### config.mk
export PLATFORM = ihp-sg13g2
export DESIGN_NAME = uu_acmac_rx_ba_bitmap_gen
export DESIGN_NICKNAME = d
export VERILOG_FILES = /design/src/rtl/uu_acmac_ba_pkg.sv /design/src/rtl/uu_acmac_ba_bitmap_rotate.sv /design/src/rtl/uu_acmac_rx_ba_bitmap_gen.sv
export SDC_FILE = /design/constraint.sdc
export NUM_CORES = 1
export LEC_CHECK = 0
export ABC_CLOCK_PERIOD_IN_PS = 3350
export BUFFER_PORTS_ARGS = -buffer_cell sg13g2_buf_4
export CAP_MARGIN = 5
export CORE_ASPECT_RATIO = 1.4
export CORE_MARGIN = 18
export CORE_UTILIZATION = 35
export CTS_BUF_LIST = sg13g2_buf_4 sg13g2_buf_8
export CTS_CLUSTER_DIAMETER = 40
export DETAILED_ROUTE_END_ITERATION = 8
export MAX_ROUTING_LAYER = Metal4
export PLACE_DENSITY_LB_ADDON = 0.3
export SYNTH_ARGS = -nofsm -noshare
export SYNTH_HDL_FRONTEND = slang
export SYNTH_SLANG_ARGS = --single-unit
### constraint.sdc
create_clock -name clk -period 3.35 [get_ports clk]
set_input_delay 0.5025 -clock clk [delete_from_list [all_inputs] [get_ports clk]]
set_output_delay 0.5025 -clock clk [all_outputs]
set_load 0.01 [all_outputs]
### src/rtl/uu_acmac_ba_pkg.sv
// uu_acmac_ba_pkg: BA scoreboard layout, FSM encoding and status codes shared by the BA stages.
package uu_acmac_ba_pkg;
    localparam int BA_BMP_ENTRIES = 64;
    localparam logic [5:0] BA_BASIC_BITMAP_BUF_MASK = 6'h3F;
    localparam int BA_BMP_WORD_OFS = 1;
    localparam int BA_BUFWS_OFS = 66;
    localparam int BA_WINSTART_OFS = 67;
    localparam int BA_WINSIZE_OFS = 68;
    localparam int BA_HDR_WORDS = 3;

    localparam logic [31:0] UU_SUCCESS = 32'd0;
    localparam logic [31:0] UU_FAILURE = 32'd1;
    localparam logic [31:0] UU_BA_SESSION_INVALID = 32'd2;

    typedef enum logic [2:0] {
        ST_IDLE,
        ST_RD_HDR,
        ST_RD_BMP,
        ST_DRAIN,
        ST_DONE
    } ba_gen_state_e;

    function automatic logic ba_winsize_ok(input logic [15:0] winsize, input int entries);
        return winsize != 16'd0 && winsize <= 16'(entries);
    endfunction
endpackage

### src/rtl/uu_acmac_ba_bitmap_rotate.sv
// uu_acmac_ba_bitmap_rotate: rotates the raw scoreboard to the window start and masks it to winsize.
module uu_acmac_ba_bitmap_rotate
    import uu_acmac_ba_pkg::*;
#(
    parameter int N = 64
) (
    input  logic [N-1:0]         raw,
    input  logic [$clog2(N)-1:0] start,
    input  logic [15:0]          winsize,
    output logic [N-1:0]         bitmap
);
    logic [N-1:0] rot;
    logic [N-1:0] mask;

    always_comb begin
        rot = N'({raw, raw} >> start);
        mask = !ba_winsize_ok(winsize, N) ? '0 :
               winsize == 16'(N) ? '1 : (N'(1) << winsize) - N'(1);
        bitmap = rot & mask;
    end
endmodule

### src/rtl/uu_acmac_rx_ba_bitmap_gen.sv
// uu_acmac_rx_ba_bitmap_gen: reads one BA session scoreboard and builds SSC plus compressed BA bitmap.
module uu_acmac_rx_ba_bitmap_gen #(
    parameter int BA_BMP_ENTRIES = uu_acmac_ba_pkg::BA_BMP_ENTRIES,
    parameter int BA_BMP_WORD_OFS = uu_acmac_ba_pkg::BA_BMP_WORD_OFS,
    parameter int BA_BUFWS_OFS = uu_acmac_ba_pkg::BA_BUFWS_OFS,
    parameter int BA_WINSTART_OFS = uu_acmac_ba_pkg::BA_WINSTART_OFS,
    parameter int BA_WINSIZE_OFS = uu_acmac_ba_pkg::BA_WINSIZE_OFS
) (
    input  logic                      clk,
    input  logic                      rst_n,
    input  logic                      ba_gen_en,
    input  logic                      ba_gen_in_req,
    input  logic [13:0]               ba_gen_in_sta_offset,
    output logic                      ba_gen_out_busy,
    output logic                      ba_gen_out_sta_ba_en,
    output logic [14:0]               ba_gen_out_sta_ba_addr,
    input  logic [31:0]               ba_gen_in_sta_ba_data,
    output logic [15:0]               ba_gen_out_ssc,
    output logic [BA_BMP_ENTRIES-1:0] ba_gen_out_bitmap,
    output logic                      ba_gen_out_valid,
    output logic [31:0]               ba_gen_out_res
);
    import uu_acmac_ba_pkg::*;

    localparam int NR = BA_HDR_WORDS + BA_BMP_ENTRIES / 2;
    localparam int CW = $clog2(NR + 1);
    localparam int SW = $clog2(BA_BMP_ENTRIES);

    ba_gen_state_e state, state_nx;
    logic [13:0] ofs;
    logic [CW-1:0] cnt, rd_idx;
    logic [SW-1:0] buf_ws;
    logic [11:0] winstart;
    logic [15:0] winsize;
    logic [BA_BMP_ENTRIES-1:0] raw, rot;
    logic [14:0] hdr_ofs, rd_addr;
    logic accept, issue, kill;
    logic unused_bits;

    assign unused_bits = ^ba_gen_in_sta_ba_data[15:1];
    assign kill = rst_n || !ba_gen_en;
    // A req landing on the valid cycle is dropped, even though the FSM is already idle.
    assign accept = ba_gen_en && ba_gen_in_req && state == ST_IDLE && !ba_gen_out_valid;
    assign issue = state == ST_RD_HDR || state == ST_RD_BMP;

    always_comb begin
        hdr_ofs = cnt == CW'(0) ? 15'(BA_BUFWS_OFS) :
                  cnt == CW'(1) ? 15'(BA_WINSTART_OFS) : 15'(BA_WINSIZE_OFS);
        rd_addr = {1'b0, ofs} + (cnt < CW'(BA_HDR_WORDS) ? hdr_ofs :
                  15'(BA_BMP_WORD_OFS) + 15'(cnt) - 15'(BA_HDR_WORDS));
    end

    always_comb begin
        state_nx = state;
        case (state)
            ST_IDLE:   state_nx = accept ? ST_RD_HDR : ST_IDLE;
            ST_RD_HDR: state_nx = cnt == CW'(BA_HDR_WORDS - 1) ? ST_RD_BMP : ST_RD_HDR;
            ST_RD_BMP: state_nx = cnt == CW'(NR - 1) ? ST_DRAIN : ST_RD_BMP;
            ST_DRAIN:  state_nx = ST_DONE;
            default:   state_nx = ST_IDLE;
        endcase
    end

    always_ff @(posedge clk) begin
        state <= kill ? ST_IDLE : state_nx;
    end

    uu_acmac_ba_bitmap_rotate #(.N(BA_BMP_ENTRIES)) u_rotate (
        .raw(raw),
        .start(buf_ws),
        .winsize(winsize),
        .bitmap(rot)
    );

    always_ff @(posedge clk) begin
        if (kill) begin
            ofs <= '0;
            cnt <= '0;
            rd_idx <= '0;
            buf_ws <= '0;
            winstart <= '0;
            winsize <= '0;
            raw <= '0;
            ba_gen_out_busy <= 1'b0;
            ba_gen_out_sta_ba_en <= 1'b0;
            ba_gen_out_sta_ba_addr <= '0;
            ba_gen_out_ssc <= '0;
            ba_gen_out_bitmap <= '0;
            ba_gen_out_valid <= 1'b0;
            ba_gen_out_res <= UU_FAILURE;
        end else begin
            ba_gen_out_sta_ba_en <= issue;
            ba_gen_out_busy <= state != ST_IDLE && state != ST_DONE;
            ba_gen_out_valid <= state == ST_DONE;
            if (accept) begin
                ofs <= ba_gen_in_sta_offset;
                cnt <= '0;
            end else if (issue) begin
                cnt <= cnt + CW'(1);
            end
            if (issue) begin
                ba_gen_out_sta_ba_addr <= rd_addr;
                rd_idx <= cnt;
            end
            // Data returned this cycle belongs to the address issued one cycle earlier.
            if (ba_gen_out_sta_ba_en) begin
                if (rd_idx == CW'(0))
                    buf_ws <= ba_gen_in_sta_ba_data[16 +: SW] & BA_BASIC_BITMAP_BUF_MASK[SW-1:0];
                else if (rd_idx == CW'(1))
                    winstart <= ba_gen_in_sta_ba_data[27:16];
                else if (rd_idx == CW'(2))
                    winsize <= ba_gen_in_sta_ba_data[31:16];
                else
                    raw[2 * (int'(rd_idx) - BA_HDR_WORDS) +: 2] <=
                        {ba_gen_in_sta_ba_data[0], ba_gen_in_sta_ba_data[16]};
            end
            if (state == ST_DONE) begin
                ba_gen_out_ssc <= {winstart, 4'h0};
                ba_gen_out_bitmap <= rot;
                ba_gen_out_res <= ba_winsize_ok(winsize, BA_BMP_ENTRIES) ? UU_SUCCESS : UU_BA_SESSION_INVALID;
            end
        end
    end
endmodule

; Yosys cells after proc, flatten, opt, wreduce, memory -nomap -nowiden
; Cells that the tools add are included.
[op_classes]
add_sub_neg = 7
n_reduce_logical = 19
n_eq_ne = 11
muxes = 11
n_bitwise = 4
shift = 4
n_lt_le_gt_ge = 2
[ops]
columns = cell, count
row1 = 2-to-1 mux 64 bit, 2
row2 = >> shifter 128 x 6 -> 64 bit, 1
row3 = bitwise AND 64 bit, 1
row4 = bitwise mux 64 bit, 1
row5 = variable shift 2 x 33 -> 64 bit (first input constant), 1
row6 = variable part select 2 x 33 -> 64 bit, 1
row7 = << shifter 1 x 16 -> 64 bit (first input constant), 1
row8 = subtractor 64 x 1 -> 64 bit (second input constant), 1
row9 = negator 8 -> 33 bit, 1
row10 = equality test 16 x 7 -> 1 bit (second input constant), 1
row11 = <= comparator 16 x 7 -> 1 bit (second input constant), 1
row12 = nonzero test 16 bit, 1
row13 = adder 14 x 15 -> 15 bit, 1
row14 = 2-to-1 mux 15 bit, 1
row15 = equality test 6 x 1 -> 1 bit (second input constant), 2
row16 = equality test 6 x 2 -> 1 bit (second input constant), 2
row17 = logical NOT 6 bit, 2
row18 = one-hot mux 3 bit (4 select lines), 1
row19 = AND reduction 4 bit, 2
row20 = subtractor 7 x 2 -> 8 bit (second input constant), 1
row21 = adder 1 x 6 -> 7 bit (first input constant), 1
row22 = subtractor 6 x 2 -> 7 bit (second input constant), 1
row23 = adder 6 x 1 -> 6 bit (second input constant), 1
row24 = equality test 3 x 2 -> 1 bit (second input constant), 2
row25 = other kinds (17), 28
[word_totals]
elab_cells = 73
reg_bits = 253
output_inout_bits = 130
in_bits = 50

; Longest topological paths before layout
[logic_depth]
word_depth = 5
depth_mapped = 14
ltp_nobuf = 8

; By module
; From an unflattened synthesis, not the netlist that was laid out.
[hier_totals]
hier_cells = 1971
hier_area_um2 = 30423.6
[by_module_without_submodules]
columns = mod, n_inst, cells_each, area_each_um2, seq_area_each_um2
row1 = uu_acmac_rx_ba_bitmap_gen, 1, 1204, 19230.8, 10924.5
row2 = uu_acmac_ba_bitmap_rotate, 1, 767, 11192.8, 0.0

; Least setup slack after synthesis
; OpenSTA, ideal clock, no wires.
[synth_path]
path_kind = reg-to-reg
start = reg cnt[4]
end = reg ba_gen_out_sta_ba_addr[12]
required_ns = 3.222
n_path_buf = 5
path_stages_with_launch = 14
arrival_time_ns = 1.520
setup_time_ns = 0.128
period_less_slack_ns = 1.648
setup_slack_ns = 1.702
path_cell_list = dfrbpq_1 buf_8 or3_1 buf_4 a221oi_1 a22oi_1 buf_4 a21o_2 buf_8 a21o_1 buf_4 a22oi_1 mux2_1 o21ai_1
[synth_via]
elab_chain_cells = 5
word_cells_on_any_way = 9
cone_classes = 3 x add/sub / 1 x order compare / 1 x eq/ne / 3 x mux / 1 x reduce/logical
[synth_lines]
columns = item, line_no
row1 = from (decl), uu_acmac_rx_ba_bitmap_gen.sv:31  ; logic [CW-1:0] cnt, rd_idx;
row2 = from (signal assigned), uu_acmac_rx_ba_bitmap_gen.sv:99  ; cnt <= cnt + CW'(1);
row3 = "parallel branches: the longest is 3 deep, another holds subtractor 7 x 2 -> 8 bit", n/a
row4 = 2-to-1 mux 15 bit (*), uu_acmac_rx_ba_bitmap_gen.sv:49  ; rd_addr = {1'b0, ofs} + (cnt < CW'(BA_HDR_WORDS) ? hdr_ofs :
row5 = adder 14 x 15 -> 15 bit (*), uu_acmac_rx_ba_bitmap_gen.sv:49
row6 = to (signal assigned), uu_acmac_rx_ba_bitmap_gen.sv:102  ; ba_gen_out_sta_ba_addr <= rd_addr;
row7 = to (decl), uu_acmac_rx_ba_bitmap_gen.sv:16  ; output logic [14:0] ba_gen_out_sta_ba_addr,
; Mark *: on every way between the ends.
; A chain may end at the register's enable or synchronous reset.

; Worst setup path after layout
[layout_path]
start = reg buf_ws[1]
end = reg ba_gen_out_bitmap[40]
[layout_via]
elab_chain_cells = 2
[layout_lines]
columns = item, line_no
row1 = from (decl), uu_acmac_rx_ba_bitmap_gen.sv:32  ; logic [SW-1:0] buf_ws;
row2 = from (signal assigned), uu_acmac_rx_ba_bitmap_gen.sv:108  ; buf_ws <= ba_gen_in_sta_ba_data[16 +: SW] & BA_BASIC_BITMAP_BUF_MASK[SW-1:0];
row3 = >> shifter 128 x 6 -> 64 bit, uu_acmac_ba_bitmap_rotate.sv:16  ; rot = N'({raw, raw} >> start);
row4 = bitwise AND 64 bit, uu_acmac_ba_bitmap_rotate.sv:19  ; bitmap = rot & mask;
row5 = to (signal assigned), uu_acmac_rx_ba_bitmap_gen.sv:119  ; ba_gen_out_bitmap <= rot;
row6 = to (decl), uu_acmac_rx_ba_bitmap_gen.sv:19  ; output logic [BA_BMP_ENTRIES-1:0] ba_gen_out_bitmap,
; Every way passes these cells.

==> out/results.ini <==
[critical_path]
cp.arrival_ns=2.41
cp-end-kind=flip-flop
r2r_setup_slack_ns=1.13
max_stage_delay_ns=0.32
crit_path_top_delay_cell=dfrbpq_1
crit_buf_inv=3
crit_type=flip-flop to flip-flop
worstSetupStartpointType=flip-flop
path_cells=buf_2 > buf_1 > buf_1 > mux4_1 > mux2_1 > mux2_1 > a21oi_1 > and2_1 > nor4_1 > a21o_1
rr_endpoint=ba_gen_out_bitmap[40]$_SDFFE_PP0P_
critPathMaxFanout=8
cp_top_family=buffers and inverters
worstPathRequired_ns=3.54
r2r-start=buf_ws[1]$_SDFFE_PP0P_
reg2reg_depth=10

[sta]
report.final.setup_viol=0
max_freq_mhz=451
maxSlewHeadroom_pct=79.9
skew_ns=0.0198
timing.final.crit_period_ns=2.22
fanout_violations=0
rsz0062_at_grt=false
fin_setup_tns_ns=0
hold_viol=0
max_slew.worst_pin.slew_ns=0.503
report.final.slew_viol_count=0
min_period_over_period_pct=66.2
fin_ws_ns=1.13

[route]
drtPass1Iterations=5
antenna_left=0
drtIter0Drc=849
dr_wl_metal4_mm=4.80
viasPerCell=6.27
routedWlPerCell_um=30.2
wl_metal2_mm=36.0
routed_wl_mm=64.8
vias=13439
metal3_length_mm=24.0
drc=0

[synthesis]
ys_types=37
syn_inst=1798
synth.avg_cell_area_sq_um=16.1
ys_top_cells_by_area=dfrbpq_1 (38%), mux4_1 (13%), mux2_1 (9.5%)
synth_ff_type=dfrbpq_1
synth_comb_area_leader=multiplexers
yosysWarnings=1
yosys.area_share.simple_pct=17.5
synth_compound_area_share_pct=11.1
yosysTopAreaCell=dfrbpq_1
synth_top_area_share_pct=37.7
ys_ff_latch=223
mappedNetlistArea_sq_um=29000
seq_area_frac_synth_pct=37.7
synthMuxAreaShare_pct=22.6
synth_xor_area_share_pct=1.15

[power]
power.switching_mw=1.00
internal_power_mw=5.17
p_leak_nw=3190
seqPwrFrac_pct=58.5
power_frac_comb_pct=2.4
power_density_nw_per_um2=186
pwr-share-clk_pct=39.2
peakVddDrop_uv=7040
p_sw_share_pct=16.2

[layout]
nets=2159
stdcell_count=2144
synthToLayoutAreaGrowth_pct=14.4
fin_area_sq_um=33200
drive_above_1_share_pct=10.5
diodes=0
final_util_pct=40.6
fill_cells=5041

[grt]
grt_max_degree=9
overflow=0
grt_use_total_pct=11.0
grt_pass1_wl_mm=97.7
grt_pass1_vias=13233
antenna_found_initial=0

[die]
start_util_pct=35.5
taps=0
fp.coreArea_sq_um=81700
die_y_um=377
die_w_um=279
die-area_sq_um=105000
boundaryPins=180
rows=89

[clocking]
clk_latency_ns=0.32
postCtsResizedCells=0
htreeDepth=3
hold_buffers=0
cts_root_buf=buf_8
clock_path_buffers=3
cts.clk_slew.worst_paths_ns=0.03
cts.sinks=223
numCtsBuffers=52
cts_tree=built
cts_setup_buffers=0

[min_path]
worstHoldEndpoint=ba_gen_out_bitmap[48]$_SDFFE_PP0P_
hp-start=ba_gen_out_bitmap[48]$_SDFFE_PP0P_
hold_class=flip-flop to flip-flop
hold_path_depth=2

[placed_design]
dp_hpwl_mm=54.2
place_ws_ns=1.09
dp_cells=2055
globalplace.congestion=0.768
placed_cell_area_sq_um=31400
port-buffer-count=130

[run]
cap_violations=0

[run_status]
status=completed

==> Yosys cell counts (4+ instances only) <==
cell and count:
or3_1 4, a22oi_1 39, xnor2_1 12, nor3_1 26
a221oi_1 4, a21o_1 10, nand4_1 19, xor2_1 11
a21oi_1 186, mux2_1 151, nand2b_1 27, o21ai_1 96
and4_1 8, buf_8 13, mux4_1 100, dfrbpq_1 223
nor2b_1 33, and3_1 5, nand3_1 35, nor2_1 85
or2_1 12, nor4_1 10, and2_1 50, buf_1 229
nand3b_1 5, buf_2 35, inv_1 46, nand2_1 289
buf_4 24
==> worst register-to-register path, stage by stage (launching register included) <==
cell and delay, ns:
dfrbpq_1 0.32, buf_2 0.21, buf_1 0.21, buf_1 0.24, mux4_1 0.19, mux2_1 0.13, mux2_1 0.11, a21oi_1 0.13
and2_1 0.12, nor4_1 0.29, a21o_1 0.14
==> stage by stage <==
| stage | power (mW) | hold WS, ns |
|---|---|---|
| floorplan | 3.74 | 0.273 |
| global placement | 3.79 | 0.273 |
| detailed placement | 3.79 | 0.275 |
| CTS | 6.20 | 0.283 |
| global route | 6.34 | 0.307 |
| finish | 6.18 | 0.282 |
==> worst max path at each step <==
stage	startpoint	to	slack, ns	cells after the start
2_1_floorplan	cnt[4]$_SDFFE_PP0P_	ba_gen_out_sta_ba_addr[12]$_SDFFE_PP0P_	1.70	13
3_5_place_dp	rst_n	ba_gen_out_bitmap[40]$_SDFFE_PP0P_	1.09	7
3_3_place_gp	rst_n	ba_gen_out_bitmap[40]$_SDFFE_PP0P_	1.11	7
6_report	buf_ws[1]$_SDFFE_PP0P_	ba_gen_out_bitmap[40]$_SDFFE_PP0P_	1.13	10
5_1_grt	buf_ws[1]$_SDFFE_PP0P_	ba_gen_out_bitmap[40]$_SDFFE_PP0P_	0.97	10
4_1_cts	buf_ws[1]$_SDFFE_PP0P_	ba_gen_out_bitmap[40]$_SDFFE_PP0P_	1.09	10
==> metal layers <==
layer	vias up	global-route usage [%]	part of all wire [%]
Metal4	0	0.805	7.4
Metal3	508	10.5	37
Metal5	-	-	0
Metal1	6832	-	-
Metal2	6099	21.7	56
==> cell type report <==
| class | count | area, sq um | area share, % |
|---|---|---|---|
| Tie cell | 257 | 1870 | 5.63 |
| Timing Repair Buffer | 303 | 3160 | 9.52 |
| Multi-Input combinational cell | 1226 | 15200 | 45.7 |
| Clock inverter | 22 | 214 | 0.646 |
| Sequential cell | 223 | 10900 | 32.9 |
| Inverter | 46 | 250 | 0.755 |
| Clock buffer | 67 | 1580 | 4.77 |
==> layout by cell type, fill, tap and decap left out, types with 2 or more instances in the layout <==
master	synthesis	routed
tiehi	1	223
nor2_1	85	85
xor2_1	11	11
xnor2_1	12	12
and4_1	8	8
inv_1	46	52
a21oi_1	186	186
nand3_1	35	35
inv_4	0	6
mux2_1	151	151
inv_8	0	4
nand3b_1	5	5
nor2_2	3	3
buf_1	229	168
nor2b_1	33	33
buf_2	35	4
tielo	1	34
a21oi_2	2	2
nand2_1	289	289
a221oi_1	4	4
o21ai_1	96	96
and3_1	5	5
nor3_1	26	26
dfrbpq_1	223	223
nand4_1	19	19
inv_2	0	6
and2_1	50	50
mux4_1	100	100
nor4_1	10	10
or2_1	12	12
a22oi_1	39	39
or3_1	4	4
buf_8	13	67
buf_4	24	131
a21o_1	10	10
nand2b_1	27	27
==> sequential cells by signal (all words and copies together), names as in the netlist <==
| register | count |
|---|---|
| ba_gen_out_sta_ba_addr | 15 |
| winstart | 12 |
| raw | 64 |
| buf_ws | 6 |
| ofs | 14 |
| cnt | 6 |
| ba_gen_out_busy | 1 |
| ba_gen_out_bitmap | 64 |
| ba_gen_out_res | 2 |
| ba_gen_out_valid | 1 |
| winsize | 16 |
| ba_gen_out_ssc | 12 |
| state | 3 |
| ba_gen_out_sta_ba_en | 1 |
| rd_idx | 6 |
==> power by group through the flow <==
stage	Sequential (mW)	Clock (mW)	Combinational, mW
floorplan	3.64	0	0.0995
global placement	3.65	0	0.139
detailed placement	3.65	0	0.141
CTS	3.61	2.45	0.141
global route	3.61	2.56	0.165
finish	3.61	2.42	0.146
==> kinds of logic (layout without fill, tap and decap cells) <==
group | count (synthesis) | after routing
AOI/OAI and AO/OA | 338 | 338
xor gates and xnor gates | 23 | 23
buffers and inverters | 347 | 438
DFF | 223 | 223
muxes | 251 | 251
other | 2 | 257
and+or+nand+nor | 614 | 614
(Power assumes the default switching activity.)
